Note: the PDK is modified. The flow below ran on IHP SG13G2 with a modified .lib file, in which the cells' delays, pin capacitances and power were randomly rescaled. The results are therefore not those of the original IHP SG13G2. The other PDK files (.lef, .gds, wire RC) are unchanged.

==> config.mk <==
export PLATFORM = ihp-sg13g2
export DESIGN_NAME = imem_arbiter
export DESIGN_NICKNAME = d
export VERILOG_FILES = /design/src/rtl/imem_arbiter_pkg.sv /design/src/rtl/imem_load_counter.sv /design/src/rtl/imem_arbiter.sv
export SDC_FILE = /design/constraint.sdc
export NUM_CORES = 1
export LEC_CHECK = 0
export ABC_AREA = 0
export BUFFER_PORTS_ARGS = -buffer_cell sg13g2_buf_1
export CORE_AREA = 20 20 119 122
export DETAILED_ROUTE_END_ITERATION = 16
export DIE_AREA = 0 0 139 142
export LIB_FILES = /design/modified/sg13g2_stdcell_typ_1p20V_25C.lib
export PLACE_DENSITY = 0.83
export REMOVE_ABC_BUFFERS = 1
export SETUP_SLACK_MARGIN = 0.1
export SLEW_MARGIN = 20
export SYNTH_ARGS = -nofsm -noshare
export SYNTH_HDL_FRONTEND = slang
export SYNTH_SLANG_ARGS = --single-unit
export TNS_END_PERCENT = 1
==> constraint.sdc <==
create_clock -name clock -period 1.09 [get_ports clock]
set_input_delay 0.218 -clock clock [delete_from_list [all_inputs] [get_ports clock]]
set_output_delay 0.218 -clock clock [all_outputs]
set_load 0.01 [all_outputs]
==> src/rtl/imem_arbiter_pkg.sv <==
// Shared types and constants for the instruction-memory arbiter.
package imem_arbiter_pkg;

   localparam int unsigned ImemAddrWidth = 14;
   localparam int unsigned ImemDataWidth = 32;

   typedef enum logic [1:0] {
      StRun     = 2'd0,
      StDrain   = 2'd1,
      StLoad    = 2'd2,
      StRestart = 2'd3
   } imem_state_e;

endpackage

==> src/rtl/imem_load_counter.sv <==
// Saturating, clearable session word counter with sequential-address compare.
module imem_load_counter #(
   parameter int unsigned AddrWidth = 14
) (
   input  logic                 clk_i,
   input  logic                 rst_ni,
   input  logic                 clr_i,
   input  logic                 inc_i,
   input  logic [AddrWidth-1:0] addr_i,
   output logic [AddrWidth:0]   count_o,
   output logic                 full_o,
   output logic                 seq_o
);

   localparam logic [AddrWidth:0] FullCount = {1'b1, {AddrWidth{1'b0}}};

   logic [AddrWidth:0] count_d, count_q;

   always_comb begin
      count_d = count_q;
      if (clr_i) begin
         count_d = '0;
      end else if (inc_i && !full_o) begin
         count_d = count_q + 1'b1;
      end
   end

   always_ff @(posedge clk_i) begin
      if (!rst_ni) begin
         count_q <= '0;
      end else begin
         count_q <= count_d;
      end
   end

   assign count_o = count_q;
   assign full_o  = (count_q == FullCount);
   assign seq_o   = (addr_i == count_q[AddrWidth-1:0]);

endmodule

==> src/rtl/imem_arbiter.sv <==
// Shares the single-port instruction memory between fetch and the UART program loader.
module imem_arbiter
   import imem_arbiter_pkg::*;
#(
   parameter int unsigned ADDR_WIDTH = ImemAddrWidth,
   parameter int unsigned DATA_WIDTH = ImemDataWidth
) (
   input  logic                  clock,
   input  logic                  reset,
   input  logic                  fetch_req,
   input  logic [ADDR_WIDTH-1:0] fetch_addr,
   output logic                  fetch_gnt,
   output logic                  fetch_rvalid,
   output logic [DATA_WIDTH-1:0] fetch_rdata,
   input  logic                  load_start,
   input  logic                  load_valid,
   input  logic [ADDR_WIDTH-1:0] load_addr,
   input  logic [DATA_WIDTH-1:0] load_data,
   output logic                  load_ready,
   input  logic                  load_done,
   output logic [ADDR_WIDTH:0]   load_count,
   output logic                  load_err,
   output logic                  cpu_stall,
   output logic                  cpu_restart,
   output logic                  mem_en,
   output logic                  mem_we,
   output logic [ADDR_WIDTH-1:0] mem_addr,
   output logic [DATA_WIDTH-1:0] mem_wdata,
   input  logic [DATA_WIDTH-1:0] mem_rdata
);

   imem_state_e state_d, state_q;
   logic        rvalid_d, rvalid_q;
   logic        err_d, err_q;
   logic        cnt_clr, cnt_inc, cnt_full, cnt_seq;

   imem_load_counter #(
      .AddrWidth(ADDR_WIDTH)
   ) u_load_counter (
      .clk_i  (clock),
      .rst_ni (reset),
      .clr_i  (cnt_clr),
      .inc_i  (cnt_inc),
      .addr_i (load_addr),
      .count_o(load_count),
      .full_o (cnt_full),
      .seq_o  (cnt_seq)
   );

   always_comb begin
      state_d     = state_q;
      err_d       = err_q;
      fetch_gnt   = 1'b0;
      load_ready  = 1'b0;
      cpu_stall   = 1'b0;
      cpu_restart = 1'b0;
      mem_en      = 1'b0;
      mem_we      = 1'b0;
      mem_addr    = '0;
      mem_wdata   = '0;
      cnt_clr     = 1'b0;
      cnt_inc     = 1'b0;
      unique case (state_q)
         StRun: begin
            // A session request wins over fetch in the same cycle.
            if (load_start) begin
               cpu_stall = 1'b1;
               cnt_clr   = 1'b1;
               err_d     = 1'b0;
               state_d   = StDrain;
            end else if (fetch_req) begin
               fetch_gnt = 1'b1;
               mem_en    = 1'b1;
               mem_addr  = fetch_addr;
            end
         end
         StDrain: begin
            cpu_stall = 1'b1;
            state_d   = StLoad;
         end
         StLoad: begin
            cpu_stall  = 1'b1;
            load_ready = !load_done && !cnt_full;
            if (load_done) begin
               if (load_count == '0) begin
                  err_d = 1'b1;
               end
               state_d = StRestart;
            end else if (load_valid && load_ready) begin
               // Out-of-order words are consumed but dropped.
               if (cnt_seq) begin
                  mem_en    = 1'b1;
                  mem_we    = 1'b1;
                  mem_addr  = load_addr;
                  mem_wdata = load_data;
                  cnt_inc   = 1'b1;
               end else begin
                  err_d = 1'b1;
               end
            end
         end
         StRestart: begin
            cpu_stall   = 1'b1;
            cpu_restart = 1'b1;
            state_d     = StRun;
         end
         default: state_d = StRun;
      endcase
      rvalid_d = fetch_gnt;
   end

   always_ff @(posedge clock) begin
      if (!reset) begin
         state_q  <= StRun;
         rvalid_q <= 1'b0;
         err_q    <= 1'b0;
      end else begin
         state_q  <= state_d;
         rvalid_q <= rvalid_d;
         err_q    <= err_d;
      end
   end

   assign fetch_rvalid = rvalid_q;
   assign fetch_rdata  = mem_rdata;
   assign load_err     = err_q;

endmodule

==> ihp-sg13g2_excerpts/config.mk <==
# From ihp-sg13g2/config.mk (excerpt)
# A value set with ?= is a default, which the design's own settings replace.
export DONT_USE_CELLS += \
sg13g2_lgcp_1 \
sg13g2_sighold \
sg13g2_slgcp_1 \
sg13g2_dfrbp_2
export MIN_ROUTING_LAYER    ?= Metal2
export MAX_ROUTING_LAYER    ?= Metal5
==> ihp-sg13g2_excerpts/tech.lef <==
# From ihp-sg13g2/lef/sg13g2_tech.lef (excerpt)
LAYER Metal1
  TYPE ROUTING ;
  DIRECTION HORIZONTAL ;
  PITCH 0.42 ;
  WIDTH 0.16 ;
END Metal1
LAYER Metal2
  TYPE ROUTING ;
  DIRECTION VERTICAL ;
  PITCH 0.48 ;
  WIDTH 0.20 ;
END Metal2
LAYER Metal3
  TYPE ROUTING ;
  DIRECTION HORIZONTAL ;
  PITCH 0.42 ;
  WIDTH 0.20 ;
END Metal3
LAYER Metal4
  TYPE ROUTING ;
  DIRECTION VERTICAL ;
  PITCH 0.48 ;
  WIDTH 0.20 ;
END Metal4
LAYER Metal5
  TYPE ROUTING ;
  DIRECTION HORIZONTAL ;
  PITCH 0.42 ;
  WIDTH 0.20 ;
END Metal5
# From ihp-sg13g2/lef/sg13g2_stdcell.lef (excerpt)
SITE CoreSite
  CLASS CORE ;
  SIZE 0.48 BY 3.78 ;
END CoreSite
==> ihp-sg13g2_excerpts/setRC.tcl <==
# From ihp-sg13g2/setRC.tcl (excerpt)
# kohm/um and pF/um, for estimates until the routed wires are extracted.
set_layer_rc -layer Metal2 -resistance 2.53519E-03 -capacitance 1.69121E-04
set_layer_rc -layer Metal3 -resistance 1.54329E-03 -capacitance 1.82832E-04
set_layer_rc -layer Metal4 -resistance 6.31424E-04 -capacitance 1.66454E-04
set_layer_rc -layer Metal5 -resistance 6.84051E-04 -capacitance 8.57431E-05
set_wire_rc -signal -resistance 2.07259E-03 -capacitance 1.73072E-04
set_wire_rc -clock -resistance 2.48603E-03 -capacitance 1.44812E-04
==> ihp-sg13g2_excerpts/modified/cells.lib <==
/* Modified .lib (not the original IHP SG13G2 values) */
/* An excerpt, not the whole library; the values are the modified ones that the flow read. Cells:
   for some kinds of gate, the type with the most total area after synthesis of run 1. Some cells of
   the worst setup path after layout of run 1 are included. Delay tables are given for some arcs of
   that path, cut to the rows and columns near its slews and loads. Where several tables fit an
   arc's edges, the slowest sets its delay; tables that set no delay on this path are left out.
   Further tables are examples, with their first few index points only. Everything else is left out.
   */
/* /design/modified/sg13g2_stdcell_typ_1p20V_25C.lib (modified) */
library (sg13g2_stdcell_typ_1p20V_25C) {
  delay_model : table_lookup;
  capacitive_load_unit (1,pf);
  leakage_power_unit : "1pW";
  time_unit : "1ns";
  voltage_unit : "1V";
  nom_voltage : 1.2;
  power_lut_template (POWER_7x7ds1) {
    variable_1 : input_transition_time;
    variable_2 : total_output_net_capacitance;
  }
  lu_table_template (TIMING_DELAY_7x7ds1) {
    variable_1 : input_net_transition;
    variable_2 : total_output_net_capacitance;
  }
  power_lut_template (passive_POWER_7x1ds1) {
    variable_1 : input_transition_time;
  }
  cell (sg13g2_a21o_1) {
    area : 12.7008;
    cell_leakage_power : 166.211;
    pin (X) {
      direction : "output";
      function : "((A1*A2)+B1)";
      timing () {
        related_pin : "A2";
        timing_sense : positive_unate;
        timing_type : combinational;
        when : "!B1";
        cell_rise (TIMING_DELAY_7x7ds1) {
          index_1 ("0.0186, 0.0966");
          index_2 ("0.001, 0.0234, 0.039");
          values ( \
            "0.0677527, 0.124222, 0.159346", \
            "0.0943288, 0.151138, 0.186259" \
          );
        }
      }
    }
    pin (A1) {
      direction : "input";
      capacitance : 0.00220124;
      rise_capacitance : 0.00219508;
      fall_capacitance : 0.0022074;
    }
    pin (A2) {
      direction : "input";
      capacitance : 0.00227395;
      rise_capacitance : 0.00230963;
      fall_capacitance : 0.00223826;
    }
    pin (B1) {
      direction : "input";
      capacitance : 0.00213162;
      rise_capacitance : 0.00218373;
      fall_capacitance : 0.00207952;
    }
  }
  cell (sg13g2_and2_1) {
    area : 9.072;
    cell_leakage_power : 183.021;
    pin (X) {
      direction : "output";
      function : "(A*B)";
      timing () {
        related_pin : "A";
        timing_sense : positive_unate;
        timing_type : combinational;
        cell_rise (TIMING_DELAY_7x7ds1) {
          index_1 ("0.0186, 0.0966, 0.174");
          index_2 ("0.001, 0.0234, 0.039");
          values ( \
            "0.053038, 0.108066, 0.143028", \
            "0.0787898, 0.134596, 0.169498", \
            "0.0956888, 0.152156, 0.187238" \
          );
        }
      }
      internal_power () {
        related_pin : "B";
        rise_power (POWER_7x7ds1) {
          index_1 ("0.0186, 0.0966, 0.174");
          index_2 ("0.001, 0.0234");
          values ( \
            "0.0074695, 0.00785422", \
            "0.00723385, 0.00757823", \
            "0.00719092, 0.00747799" \
          );
        }
      }
    }
    pin (A) {
      direction : "input";
      capacitance : 0.00259341;
      rise_capacitance : 0.00259526;
      fall_capacitance : 0.00259155;
    }
    pin (B) {
      direction : "input";
      capacitance : 0.00258684;
      rise_capacitance : 0.00264129;
      fall_capacitance : 0.00253239;
    }
  }
  cell (sg13g2_buf_1) {
    area : 7.2576;
    cell_leakage_power : 90.4599;
    pin (X) {
      direction : "output";
      function : "A";
      internal_power () {
        related_pin : "A";
        rise_power (POWER_7x7ds1) {
          index_1 ("0.0186, 0.0966");
          index_2 ("0.001, 0.0234");
          values ( \
            "0.00451439, 0.00483829", \
            "0.00430001, 0.0045655" \
          );
        }
      }
    }
    pin (A) {
      direction : "input";
      capacitance : 0.00156174;
      rise_capacitance : 0.00158198;
      fall_capacitance : 0.00154149;
    }
  }
  cell (sg13g2_buf_2) {
    area : 9.072;
    pin (X) {
      direction : "output";
      function : "A";
      timing () {
        related_pin : "A";
        timing_sense : positive_unate;
        timing_type : combinational;
        cell_rise (TIMING_DELAY_7x7ds1) {
          index_1 ("0.0186, 0.0966, 0.174");
          index_2 ("0.001, 0.0468");
          values ( \
            "0.0515828, 0.116106", \
            "0.0860277, 0.151545", \
            "0.108314, 0.175195" \
          );
        }
      }
    }
    pin (A) {
      direction : "input";
      capacitance : 0.00180729;
      rise_capacitance : 0.00183747;
      fall_capacitance : 0.00177711;
    }
  }
  cell (sg13g2_dfrbpq_1) {
    area : 48.9888;
    cell_leakage_power : 770.879;
    pin (Q) {
      direction : "output";
      function : "IQ";
    }
    pin (CLK) {
      direction : "input";
      capacitance : 0.00188338;
      rise_capacitance : 0.00201916;
      fall_capacitance : 0.00172498;
      internal_power () {
        rise_power (passive_POWER_7x1ds1) {
          index_1 ("0.0186, 0.0966");
          values ( \
            "0.00673855, 0.0065029" \
          );
        }
      }
    }
    pin (D) {
      direction : "input";
      capacitance : 0.000965342;
      rise_capacitance : 0.00095848;
      fall_capacitance : 0.00097221;
    }
    pin (RESET_B) {
      direction : "input";
      capacitance : 0.00345893;
      rise_capacitance : 0.00346568;
      fall_capacitance : 0.0034533;
    }
    ff (IQ,IQN) {
      clear : "RESET_B'";
      clocked_on : "CLK";
      next_state : "D";
    }
  }
  cell (sg13g2_dfrbpq_2) {
    area : 50.8032;
    pin (Q) {
      direction : "output";
      function : "IQ";
      timing () {
        related_pin : "CLK";
        timing_sense : non_unate;
        timing_type : rising_edge;
        cell_rise (TIMING_DELAY_7x7ds1) {
          index_1 ("0.0186, 0.0966, 0.174");
          index_2 ("0.001, 0.0468");
          values ( \
            "0.177528, 0.2536", \
            "0.21733, 0.293392", \
            "0.244558, 0.320603" \
          );
        }
      }
    }
    pin (CLK) {
      direction : "input";
      capacitance : 0.00188976;
      rise_capacitance : 0.00202577;
      fall_capacitance : 0.00173108;
    }
    pin (D) {
      direction : "input";
      capacitance : 0.00096783;
      rise_capacitance : 0.000961064;
      fall_capacitance : 0.000974603;
    }
    pin (RESET_B) {
      direction : "input";
      capacitance : 0.00348889;
      rise_capacitance : 0.00349593;
      fall_capacitance : 0.00348302;
    }
    ff (IQ,IQN) {
      clear : "RESET_B'";
      clocked_on : "CLK";
      next_state : "D";
    }
  }
  cell (sg13g2_inv_1) {
    area : 5.4432;
    cell_leakage_power : 56.0728;
    pin (Y) {
      direction : "output";
      function : "!(A)";
      timing () {
        related_pin : "A";
        timing_sense : negative_unate;
        timing_type : combinational;
        cell_rise (TIMING_DELAY_7x7ds1) {
          index_1 ("0.0186, 0.0966");
          index_2 ("0.001, 0.0234");
          values ( \
            "0.0154235, 0.0636727", \
            "0.0298751, 0.0955342" \
          );
        }
      }
    }
    pin (A) {
      direction : "input";
      capacitance : 0.00200722;
      rise_capacitance : 0.00204344;
      fall_capacitance : 0.001971;
    }
  }
  cell (sg13g2_mux2_1) {
    area : 18.144;
    cell_leakage_power : 243.876;
    pin (X) {
      direction : "output";
      function : "(!S*A0)+(S*A1)";
      timing () {
        related_pin : "A0";
        timing_sense : positive_unate;
        timing_type : combinational;
        cell_rise (TIMING_DELAY_7x7ds1) {
          index_1 ("0.0186, 0.0966, 0.174");
          index_2 ("0.001, 0.0234, 0.039");
          values ( \
            "0.0855388, 0.162, 0.210062", \
            "0.12399, 0.200812, 0.248977", \
            "0.150155, 0.227944, 0.276265" \
          );
        }
      }
    }
    pin (A0) {
      direction : "input";
      capacitance : 0.00216883;
      rise_capacitance : 0.00220195;
      fall_capacitance : 0.0021357;
    }
    pin (A1) {
      direction : "input";
      capacitance : 0.00225;
      rise_capacitance : 0.00228298;
      fall_capacitance : 0.00221701;
    }
    pin (S) {
      direction : "input";
      capacitance : 0.00393924;
      rise_capacitance : 0.00397534;
      fall_capacitance : 0.00390314;
    }
  }
  cell (sg13g2_nand4_1) {
    area : 10.8864;
    cell_leakage_power : 107.139;
    pin (Y) {
      direction : "output";
      function : "!(A*B*C*D)";
      timing () {
        related_pin : "D";
        timing_sense : negative_unate;
        timing_type : combinational;
        cell_fall (TIMING_DELAY_7x7ds1) {
          index_1 ("0.0966, 0.174");
          index_2 ("0.001, 0.0234");
          values ( \
            "0.119673, 0.318984", \
            "0.13915, 0.34478" \
          );
        }
      }
    }
    pin (A) {
      direction : "input";
      capacitance : 0.00221069;
      rise_capacitance : 0.0022349;
      fall_capacitance : 0.00218648;
    }
    pin (B) {
      direction : "input";
      capacitance : 0.00231796;
      rise_capacitance : 0.00239237;
      fall_capacitance : 0.00224354;
    }
    pin (C) {
      direction : "input";
      capacitance : 0.00233238;
      rise_capacitance : 0.00241658;
      fall_capacitance : 0.00224818;
    }
    pin (D) {
      direction : "input";
      capacitance : 0.00230949;
      rise_capacitance : 0.00240338;
      fall_capacitance : 0.00221561;
    }
  }
  cell (sg13g2_nor2_1) {
    area : 7.2576;
    cell_leakage_power : 97.8497;
    pin (Y) {
      direction : "output";
      function : "!(A+B)";
    }
    pin (A) {
      direction : "input";
      capacitance : 0.00270621;
      rise_capacitance : 0.00268084;
      fall_capacitance : 0.00273157;
    }
    pin (B) {
      direction : "input";
      capacitance : 0.00259796;
      rise_capacitance : 0.00266357;
      fall_capacitance : 0.00253235;
    }
  }
  cell (sg13g2_nor2_2) {
    area : 10.8864;
    pin (Y) {
      direction : "output";
      function : "!(A+B)";
      timing () {
        related_pin : "B";
        timing_sense : negative_unate;
        timing_type : combinational;
        cell_rise (TIMING_DELAY_7x7ds1) {
          index_1 ("0.0186, 0.0966");
          index_2 ("0.001, 0.0234");
          values ( \
            "0.0260912, 0.0834264", \
            "0.0433313, 0.111923" \
          );
        }
      }
    }
    pin (A) {
      direction : "input";
      capacitance : 0.00516495;
      rise_capacitance : 0.00512426;
      fall_capacitance : 0.00520565;
    }
    pin (B) {
      direction : "input";
      capacitance : 0.00498784;
      rise_capacitance : 0.0051185;
      fall_capacitance : 0.00485718;
    }
  }
  cell (sg13g2_o21ai_1) {
    area : 9.072;
    cell_leakage_power : 195.026;
    pin (Y) {
      direction : "output";
      function : "!((A1+A2)*B1)";
      timing () {
        related_pin : "A1";
        timing_sense : negative_unate;
        timing_type : combinational;
        cell_rise (TIMING_DELAY_7x7ds1) {
          index_1 ("0.0186, 0.0966, 0.174");
          index_2 ("0.001, 0.0234");
          values ( \
            "0.0541416, 0.181138", \
            "0.0772321, 0.207386", \
            "0.092246, 0.22985" \
          );
        }
      }
    }
    pin (A1) {
      direction : "input";
      capacitance : 0.0023938;
      rise_capacitance : 0.00245957;
      fall_capacitance : 0.00232803;
    }
    pin (A2) {
      direction : "input";
      capacitance : 0.00237183;
      rise_capacitance : 0.00250455;
      fall_capacitance : 0.0022391;
    }
    pin (B1) {
      direction : "input";
      capacitance : 0.00227884;
      rise_capacitance : 0.00234273;
      fall_capacitance : 0.00221494;
    }
  }
  cell (sg13g2_or3_1) {
    area : 12.7008;
    cell_leakage_power : 98.7576;
    pin (X) {
      direction : "output";
      function : "(A+B+C)";
    }
    pin (A) {
      direction : "input";
      capacitance : 0.00194567;
      rise_capacitance : 0.00195361;
      fall_capacitance : 0.00193775;
    }
    pin (B) {
      direction : "input";
      capacitance : 0.00189572;
      rise_capacitance : 0.00192328;
      fall_capacitance : 0.00186816;
    }
    pin (C) {
      direction : "input";
      capacitance : 0.00180231;
      rise_capacitance : 0.00187454;
      fall_capacitance : 0.00173009;
    }
  }
  cell (sg13g2_or4_1) {
    area : 14.5152;
    pin (X) {
      direction : "output";
      function : "(A+B+C+D)";
      timing () {
        related_pin : "B";
        timing_sense : positive_unate;
        timing_type : combinational;
        cell_fall (TIMING_DELAY_7x7ds1) {
          index_1 ("0.0966, 0.174, 0.3294");
          index_2 ("0.001, 0.0234, 0.039");
          values ( \
            "0.212008, 0.30084, 0.343086", \
            "0.23221, 0.321664, 0.36415", \
            "0.263555, 0.356013, 0.39916" \
          );
        }
      }
    }
    pin (A) {
      direction : "input";
      capacitance : 0.00194089;
      rise_capacitance : 0.00195076;
      fall_capacitance : 0.00193101;
    }
    pin (B) {
      direction : "input";
      capacitance : 0.00187286;
      rise_capacitance : 0.00189919;
      fall_capacitance : 0.00184654;
    }
    pin (C) {
      direction : "input";
      capacitance : 0.00184829;
      rise_capacitance : 0.00188653;
      fall_capacitance : 0.00181007;
    }
    pin (D) {
      direction : "input";
      capacitance : 0.00178672;
      rise_capacitance : 0.00186493;
      fall_capacitance : 0.00170851;
    }
  }
  cell (sg13g2_tiehi) {
    area : 7.2576;
    cell_leakage_power : 98.1317;
    pin (L_HI) {
      direction : "output";
      function : "1";
    }
  }
  cell (sg13g2_xnor2_1) {
    area : 14.5152;
    cell_leakage_power : 305.784;
    pin (Y) {
      direction : "output";
      function : "!(A^B)";
      timing () {
        related_pin : "B";
        timing_sense : non_unate;
        timing_type : combinational;
        cell_rise (TIMING_DELAY_7x7ds1) {
          index_1 ("0.0186, 0.0966, 0.174");
          index_2 ("0.001, 0.0234, 0.039");
          values ( \
            "0.0344122, 0.131553, 0.19727", \
            "0.0550705, 0.157843, 0.223771", \
            "0.0680266, 0.182863, 0.249499" \
          );
        }
      }
    }
    pin (A) {
      direction : "input";
      capacitance : 0.00421634;
      rise_capacitance : 0.00424124;
      fall_capacitance : 0.00419145;
    }
    pin (B) {
      direction : "input";
      capacitance : 0.00381623;
      rise_capacitance : 0.00383221;
      fall_capacitance : 0.00380026;
    }
  }
}
Results with the modified .lib:
# Cells and area after synthesis of run 1, for the excerpt's cell types
# synth_cell_usage
cell_type	count	area_um2
dfrbpq_1	19	930.8
and2_1	57	517.1
buf_1	37	268.5
mux2_1	14	254.0
xnor2_1	15	217.7
a21o_1	15	190.5
nor2_1	26	188.7
nand4_1	9	98.0
inv_1	11	59.9
or3_1	4	50.8
o21ai_1	5	45.4
buf_2	3	27.2
or4_1	1	14.5
nor2_2	1	10.9
tiehi	1	7.3
types not in the excerpt (13)	52	615.1
all cells	270	3496.3

# Slew, load and delay along the final worst setup path of run 1
# Extracted parasitics: loads include the wires, and delays are computed at the effective capacitance, not at the whole load.
# layout_launch
kind	register to output
launch_clock_arrival_ns	0.1685
# layout_arcs
cell_type	arc	edge_in_out	input_wire_delay_ns	in_slew_ns	fanout	load_cap_pF	cell_delay_ns	t_out_ns
dfrbpq_2	CLK -> Q	rise -> rise	0.0000	0.0362	3	0.0176	0.2141	0.3826
xnor2_1	B -> Y	rise -> rise	0.0003	0.0514	2	0.0137	0.0995	0.4823
nand4_1	D -> Y	rise -> fall	0.0002	0.1022	1	0.0057	0.1626	0.6451
or4_1	B -> X	fall -> fall	0.0001	0.1154	2	0.0102	0.2534	0.8985
nor2_2	B -> Y	fall -> rise	0.0001	0.0650	3	0.0184	0.0858	0.9845
buf_8	A -> X	rise -> rise	0.0002	0.0808	5	0.0333	0.0908	1.0754
buf_2	A -> X	rise -> rise	0.0001	0.0292	2	0.0098	0.0686	1.1442
a21o_1	A2 -> X	rise -> rise	0.0001	0.0288	1	0.0046	0.0803	1.2245
buf_2	A -> X	rise -> rise	0.0000	0.0269	1	0.0202	0.0821	1.3067
# layout_path_end
arrival_ns	1.3071
t_required_ns	0.8720
setup_slack_ns	-0.4351

Results with the modified .lib:
==> impl_summary.log, run 1 <==
[metrics] Port Buffers: 134
[metrics] hold path startpoint: reset
[metrics] CTS clk-pin slew, worst paths: 0.04 ns
[metrics] leakage: 462.9 nW
[metrics] filler cell count in the final layout: 523
[metrics] area of the placeable core: 0.009671 mm²
[metrics] synthesized instance count: 270
[metrics] number of antenna violations at the first check in global routing: 0
[metrics] category of the worst setup path capture point: primary output
[metrics] Post-Synthesis Mean Instance Area: 12.95 µm²
[metrics] Metal3 wirelength from detailed routing: 6347 µm
[metrics] remaining antenna violation count: 0
[metrics] final core occ: 56.77%
[metrics] fin nets: 561
[metrics] hold violation total from the final report: 0
[metrics] via count: 2503
[metrics] most used cells in the layout excluding fill and tap cells: 147 x sg13g2_buf_1, 56 x sg13g2_and2_1, 40 x sg13g2_buf_2, 26 x sg13g2_nor2_1, 26 x sg13g2_buf_8
[metrics] combinational fraction of design power: 23.6%
[metrics] part of the Yosys area used for sequential elements: 26.62%
[metrics] cell total after placement: 449
[metrics] startpoint class of the critical path: register
[metrics] Ys Warns: 1
[metrics] NetSw: 0.2849 mW
[metrics] Boundary Pins: 199
[metrics] final worst setup slack: -0.4351 ns
[metrics] clock latency reported for the late side of the worst-skew pair: 0.17 ns
[metrics] layout cell share with drive strength beyond 1: 21.43%
[metrics] CTS H-tree lvls: 2
[metrics] Die Width: 139 µm
[metrics] max-capacitance violation count: 0
[metrics] Cells on Worst Hold Path: 2
[metrics] worst min path class: input pin to register
[metrics] clock net sink count: 19
[metrics] # hold bufs at CTS: 0
[metrics] maximum buffer depth of the clock tree: 2
[metrics] category of cells accounting for the largest share of critical-path delay: simple AND/OR/NAND/NOR gates
[metrics] setup slack, reg-to-reg: -0.29 ns
[metrics] maximum clock rate: 655.7 MHz
[metrics] synthesized area: 0.003496 mm²
[metrics] detailed-route wire length per cell: 30.86 µm
[metrics] Critical Path, Cell by Cell: xnor2_1, nand4_1, or4_1, nor2_2, buf_8, buf_2, a21o_1, buf_2
[metrics] master of the slowest instance on the critical path: sg13g2_or4_1
[metrics] number of well-tap cells placed: 0
[metrics] sink of the worst hold path: fetch_rvalid$_SDFF_PN0_
[metrics] total die area: 0.01974 mm²
[metrics] pins over their fanout limit: 0
[metrics] FF+latch count, synth: 19
[metrics] number of distinct library cells after synthesis: 28
[metrics] area of the multi-input gates: 0.002121 mm²
[metrics] most used flip-flop cell after synthesis: sg13g2_dfrbpq_1
[metrics] result of the run: finished with violations
[metrics] number of iterations in the first detailed-routing pass: 4
[metrics] global-route usage over all layers: 9.191%
[metrics] worst slew pin tran: 0.1786 ns
[metrics] peak per-stage delay on the critical path: 0.25 ns
[metrics] via count of the first global-routing pass: 2503
[metrics] clock skew: 0.006115 ns
[metrics] worst r2r src: u_load_counter.count_o[6]$_SDFFE_PP0P_
[metrics] Synth-to-Final Area Change: 57.03%
[metrics] WL Metal4: 784 µm
[metrics] total CTS buffers: 5
[metrics] Max-slew headroom: 92.88%
[metrics] endpoints failing setup: 65
[metrics] clock root buffer master: sg13g2_buf_4
[metrics] starting density of the core: 36.15%
[metrics] Worst Path Max Fanout: 5
[metrics] Reg area: 945.3 µm²
[metrics] area of all placed cells without fillers: 0.005490 mm²
[metrics] average vias per placed instance: 5.418
[metrics] PwrDens: 207.1 mW/mm²
[metrics] RSZ-0062 raised after global routing: yes
[metrics] die span in y: 142 µm
[metrics] Data arrival, critical path: 1.31 ns
[metrics] placed standard-cell area: 0.004710 mm²
[metrics] GRT overflow: 0
[metrics] final slew viol count: 0
[metrics] net switching share of the total power: 25.06%
[metrics] Internal Pwr Total: 0.8517 mW
[metrics] Routed WL: 14260 µm
[metrics] failing checks: negative setup slack
[metrics] antenna diode count: 0
[metrics] worst endpoint required time: 0.87 ns
[metrics] Final Critical Period: 1.525 ns
[metrics] most common cell after layout, fill and taps aside: sg13g2_buf_1
[metrics] endpoint of the worst-slack reg-to-reg timing path: u_load_counter.count_o[10]$_SDFFE_PP0P_
[metrics] global-route wire length before repair: 19300 µm
[metrics] peak supply drop: 0.002076 V
[metrics] row count: 26
[metrics] portion of total power attributed to sequential cells: 52.0%
[metrics] clock tree from TritonCTS: built
[metrics] remaining design rule violation count: 0
[metrics] placer congestion estimate: 0.5650
[metrics] ratio of final minimum period to clock period: 139.9%
[metrics] detailed placer's ending HPWL: 11430 µm
[metrics] iteration-0 DRC count of the detailed router: 155
[metrics] reg2reg path depth: 7
[metrics] kind of critical path: register to primary output
[metrics] Buf+Inv Stages, Crit Path: 3
[metrics] Worst Hold Margin: 0.1936 ns
[metrics] non-filler instance count after layout: 462
[metrics] Metal2 wire length: 7126 µm
[metrics] part of the total power dissipated in the clock network: 24.4%
[metrics] most prevalent standard cell on the critical path: sg13g2_buf_2
[metrics] maximum number of pins on one net before global-route repair: 9
stage by stage:
step / setup TNS (ns) / setup WS (ns) / total power [mW]
6_report: -23.28 / -0.4351 / 1.137
4_1_cts: -18.60 / -0.3519 / 1.110
5_1_grt: -28.88 / -0.5207 / 1.208
3_5_place_dp: -20.33 / -0.3706 / 0.8177
2_1_floorplan: -27.82 / -0.5638 / 0.6942
3_3_place_gp: -19.06 / -0.3506 / 0.8091
state kept, by name (all words and copies together), names as in the netlist:
name,flops
u_load_counter.count_o,15
state_q,2
fetch_rvalid,1
load_err,1
final cells by class:
type | count | share of cell area (%)
Tie cell | 19 | 2.512
Sequential cell | 19 | 17.22
Timing Repair Buffer | 216 | 39.13
Clock buffer | 5 | 1.322
Inverter | 11 | 1.091
Multi-Input combinational cell | 191 | 38.63
Clock inverter | 1 | 0.09914
cell families after synthesis:
group	Yosys count	share of synthesized area [%]
DFF	19	26.62
other	1	0.2076
buffers and inverters	59	15.05
xor gates and xnor gates	15	6.227
AOI/OAI and AO/OA	25	8.044
and+or+nand+nor	137	36.59
muxes	14	7.265
synthesized netlist by cell type, types with 2 or more instances:
cell | number | share of area, %
sg13g2_nor3_1 | 6 | 1.6
sg13g2_buf_1 | 37 | 7.7
sg13g2_buf_2 | 3 | 0.78
sg13g2_nor2_1 | 26 | 5.4
sg13g2_o21ai_1 | 5 | 1.3
sg13g2_mux2_1 | 14 | 7.3
sg13g2_buf_8 | 6 | 4.0
sg13g2_a21o_1 | 15 | 5.4
sg13g2_nand2_1 | 11 | 2.3
sg13g2_inv_1 | 11 | 1.7
sg13g2_a21oi_1 | 5 | 1.3
sg13g2_nand3_1 | 3 | 0.78
sg13g2_or3_1 | 4 | 1.5
sg13g2_nand4_1 | 9 | 2.8
sg13g2_dfrbpq_1 | 19 | 27
sg13g2_nor3_2 | 5 | 2.3
sg13g2_and2_1 | 57 | 15
sg13g2_xnor2_1 | 15 | 6.2
sg13g2_nor4_1 | 9 | 2.8
sg13g2_buf_4 | 2 | 0.83
metal layers:
layer	vias up	global-route usage [%]
Metal2	1149	22.18
Metal4	2	0.04844
Metal1	1240	-
Metal3	112	15.42
Metal5	-	0
timing repair:
action	CTS	global route
endpoints found under the setup margin	66	66
setup buffers	7	0
resized for setup	82	20
pin swaps	24	16
hold endpoints to repair	0	0
power groups by stage:
| stage | logic [mW] | registers, mW | clock network (mW) |
|---|---|---|---|
| finish | 0.268 | 0.591 | 0.277 |
| CTS | 0.244 | 0.590 | 0.276 |
| detailed placement | 0.224 | 0.594 | 0 |
| global route | 0.298 | 0.592 | 0.317 |
| global placement | 0.215 | 0.594 | 0 |
| floorplan | 0.0950 | 0.599 | 0 |
how the worst max path moves through the flow:
stage / start / to / slack (ns) / cells after the start
final: u_load_counter.count_o[6]$_SDFFE_PP0P_ / mem_addr[7] / -0.44 / 8
after detailed placement: load_addr[8] / u_load_counter.count_o[3]$_SDFFE_PP0P_ / -0.37 / 8
after floorplan: u_load_counter.count_o[7]$_SDFFE_PP0P_ / mem_en / -0.56 / 5
after global routing: u_load_counter.count_o[6]$_SDFFE_PP0P_ / mem_addr[7] / -0.52 / 8
after CTS: u_load_counter.count_o[3]$_SDFFE_PP0P_ / mem_wdata[3] / -0.35 / 8
after global placement: load_addr[8] / u_load_counter.count_o[4]$_SDFFE_PP0P_ / -0.35 / 7
(Power assumes the default switching activity.)
==> run 2, diff against run 1 <==
--- a/config.mk
+++ b/config.mk
@@ -11,6 +11,7 @@
 export DETAILED_ROUTE_END_ITERATION = 16
 export DIE_AREA = 0 0 139 142
 export LIB_FILES = /design/modified/sg13g2_stdcell_typ_1p20V_25C.lib
+export MAX_ROUTING_LAYER = Metal4
 export PLACE_DENSITY = 0.83
 export REMOVE_ABC_BUFFERS = 1
 export SETUP_SLACK_MARGIN = 0.1
Results with the modified .lib:
==> run 2 against run 1 <==
Compared with the run above: the flow still finishes with violations (negative setup slack); clock skew barely moved; non-clock buffer count rose by 1; power fell by 0.57%; via count rose by 1.7%; largest power group unchanged.
==> impl_summary.log, run 2 (synthesis results as in run 1) <==
[metrics] area of the multi-input gates: 0.002121 mm² (unchanged)
[metrics] total CTS buffers: 5 (unchanged)
[metrics] Most Used Layer, Global Route: Metal2 (unchanged)
[metrics] worst slew pin tran: 0.2411 ns (was 0.1786 ns)
[metrics] number of antenna violations at the first check in global routing: 0 (unchanged)
[metrics] worst min path class: input pin to register (unchanged)
[metrics] peak per-stage delay on the critical path: 0.24 ns (was 0.25 ns)
[metrics] CTS clk-pin slew, worst paths: 0.04 ns (about the same)
[metrics] fin nets: 562 (was 561)
[metrics] PwrDens: 205.7 mW/mm² (was 207.1 mW/mm²)
[metrics] number of flip-flops in the largest register: 15 (unchanged)
[metrics] Data arrival, critical path: 1.26 ns (was 1.31 ns)
[metrics] hold path startpoint: reset (unchanged)
[metrics] detailed-route wire length per cell: 30.91 µm (was 30.86 µm)
[metrics] maximum number of pins on one net before global-route repair: 9 (unchanged)
[metrics] detailed placer's ending HPWL: 11430 µm (unchanged)
[metrics] global-route usage over all layers: 12.87% (was 9.191%)
[metrics] iteration-0 DRC count of the detailed router: 170 (was 155)
[metrics] RSZ-0062 raised after global routing: yes (unchanged)
[metrics] clock latency reported for the late side of the worst-skew pair: 0.17 ns (about the same)
[metrics] Routed WL: 14310 µm (was 14260 µm)
[metrics] result of the run: finished with violations (unchanged)
[metrics] non-filler instance count after layout: 463 (was 462)
[metrics] leakage: 460.8 nW (was 462.9 nW)
[metrics] master of the slowest instance on the critical path: sg13g2_or4_1 (unchanged)
[metrics] filler cell count in the final layout: 526 (was 523)
[metrics] placer congestion estimate: 0.7058 (was 0.5650)
[metrics] setup slack, reg-to-reg: -0.34 ns (was -0.29 ns)
[metrics] most used cells in the layout excluding fill and tap cells: 149 x sg13g2_buf_1, 56 x sg13g2_and2_1, 39 x sg13g2_buf_2, 26 x sg13g2_nor2_1, 26 x sg13g2_buf_8 (was 147 x sg13g2_buf_1, 56 x sg13g2_and2_1, 40 x sg13g2_buf_2, 26 x sg13g2_nor2_1, 26 x sg13g2_buf_8)
[metrics] die span in y: 142 µm (unchanged)
[metrics] kind of critical path: register to primary output (unchanged)
[metrics] maximum clock rate: 678.8 MHz (was 655.7 MHz)
[metrics] total chip power: 1.131 mW (was 1.137 mW)
[metrics] clock skew: 0.005726 ns (was 0.006115 ns)
[metrics] Port Buffers: 134 (unchanged)
[metrics] Boundary Pins: 199 (unchanged)
[metrics] peak supply drop: 0.002106 V (was 0.002076 V)
[metrics] Worst Path Max Fanout: 5 (unchanged)
[metrics] Synth-to-Final Area Change: 57.19% (was 57.03%)
[metrics] total die area: 0.01974 mm² (unchanged)
[metrics] remaining design rule violation count: 0 (unchanged)
[metrics] area of all placed cells without fillers: 0.005496 mm² (was 0.005490 mm²)
[metrics] clock tree from TritonCTS: built (unchanged)
[metrics] category of the worst setup path capture point: primary output (unchanged)
[metrics] Reg area: 945.3 µm² (unchanged)
[metrics] final core occ: 56.83% (was 56.77%)
[metrics] average vias per placed instance: 5.499 (was 5.418)
[metrics] # hold bufs at CTS: 0 (unchanged)
[metrics] reg2reg path depth: 6 (was 7)
[metrics] via count of the first global-routing pass: 2531 (was 2503)
[metrics] clock net sink count: 19 (unchanged)
[metrics] maximum buffer depth of the clock tree: 2 (unchanged)
[metrics] remaining antenna violation count: 0 (unchanged)
[metrics] antenna diode count: 0 (unchanged)
[metrics] placed standard-cell area: 0.004710 mm² (unchanged)
[metrics] row count: 26 (unchanged)
[metrics] final slew viol count: 0 (unchanged)
[metrics] endpoints failing setup: 65 (unchanged)
[metrics] layout cell share with drive strength beyond 1: 21.17% (was 21.43%)
[metrics] endpoint of the worst-slack reg-to-reg timing path: u_load_counter.count_o[6]$_SDFFE_PP0P_ (was u_load_counter.count_o[10]$_SDFFE_PP0P_)
[metrics] Global Route Metal2 Usage: 22.28% (was 22.18%)
[metrics] failing checks: negative setup slack (unchanged)
[metrics] Max-slew headroom: 90.38% (was 92.88%)
[metrics] CP startpoint: u_load_counter.count_o[6]$_SDFFE_PP0P_ (unchanged)
[metrics] pins over their fanout limit: 0 (unchanged)
[metrics] worst endpoint required time: 0.87 ns (about the same)
[metrics] most common cell after layout, fill and taps aside: sg13g2_buf_1 (unchanged)
[metrics] ratio of final minimum period to clock period: 135.2% (was 139.9%)
[metrics] area of the placeable core: 0.009671 mm² (unchanged)
[metrics] via count: 2546 (was 2503)
[metrics] number of iterations in the first detailed-routing pass: 4 (unchanged)
[metrics] Critical Path, Cell by Cell: xnor2_1, nand4_1, or4_1, nor2_2, buf_8, buf_2, a21o_1, buf_2 (unchanged)
[metrics] Worst Hold Margin: 0.2005 ns (was 0.1936 ns)
[metrics] cell total after placement: 449 (unchanged)
[metrics] clock root buffer master: sg13g2_buf_4 (unchanged)
[metrics] max-capacitance violation count: 0 (unchanged)
[metrics] GRT overflow: 0 (unchanged)
[metrics] Final Critical Period: 1.473 ns (was 1.525 ns)
[metrics] CTS H-tree lvls: 2 (unchanged)
[metrics] startpoint class of the critical path: register (unchanged)
[metrics] starting density of the core: 36.15% (unchanged)
[metrics] Metal4 track demand over resource: 0.09688% (was 0.04844%)
[metrics] Metal3 track utilization from global routing: 15.33% (was 15.42%)
[metrics] worst r2r src: u_load_counter.count_o[6]$_SDFFE_PP0P_ (unchanged)
[metrics] hold violation total from the final report: 0 (unchanged)
[metrics] most prevalent standard cell on the critical path: sg13g2_buf_2 (unchanged)
[metrics] Cells on Worst Hold Path: 2 (unchanged)
[metrics] number of well-tap cells placed: 0 (unchanged)
[metrics] global-route wire length before repair: 19290 µm (was 19300 µm)
[metrics] Die Width: 139 µm (unchanged)
[metrics] final worst setup slack: -0.3831 ns (was -0.4351 ns)
[metrics] sink of the worst hold path: fetch_rvalid$_SDFF_PN0_ (unchanged)
-- run 2: changes by cell type in the layout (fill, tap and decap cells not counted) --
| cell | change |
|---|---|
| sg13g2_buf_2 | -1 |
| sg13g2_buf_1 | +2 |
-- run 2: repair_timing --
action / CTS / global route
endpoints found under the setup margin: 66 / 66
setup buffers: 7 / 1
gates cloned: 0 / 0
pin swaps: 24 / 16
resized for setup: 82 / 19
-- run 2: worst max-delay path by stage --
stage                                                         to  slack (ns)
after floorplan                                           mem_en       -0.56
after global placement    u_load_counter.count_o[4]$_SDFFE_PP0P_       -0.35
after detailed placement  u_load_counter.count_o[3]$_SDFFE_PP0P_       -0.37
after CTS                                           mem_wdata[3]       -0.35
after global routing                                 mem_addr[7]       -0.46
final                                                mem_addr[7]       -0.38
-- run 2: area by class of cell --
type | count | share of cell area (%)
multi-input combinational | 191 | 38.59
inverter | 11 | 1.089
timing repair buffer | 217 | 39.19
tie | 19 | 2.509
sequential | 19 | 17.20
clock inverter | 1 | 0.09904
clock buffer | 5 | 1.321
-- run 2: power by group --
part           internal (mW)  switching [mW]
combinational          0.130           0.139
sequential             0.587         0.00436
clock                  0.135           0.135
-- run 2: critical path, delay by kind of cell (launching register included) --
kind / cells / cell delay [ns]
DFF: 1 / 0.22
AOI/OAI and AO/OA: 1 / 0.08
xor gates and xnor gates: 1 / 0.10
buffers and inverters: 3 / 0.24
and+or+nand+nor: 3 / 0.46
-- run 2: layer usage --
layer,up-vias,wire [µm]
Metal3,112,6377
Metal5,-,0
Metal1,1244,-
Metal2,1190,7364
Metal4,0,568
-- run 2: per-stage QoR --
step | worst slack, ns | setup TNS, ns
global route | -0.4623 | -25.29
detailed placement | -0.3706 | -20.33
CTS | -0.3519 | -18.60
floorplan | -0.5638 | -27.82
finish | -0.3831 | -20.65
global placement | -0.3506 | -19.06
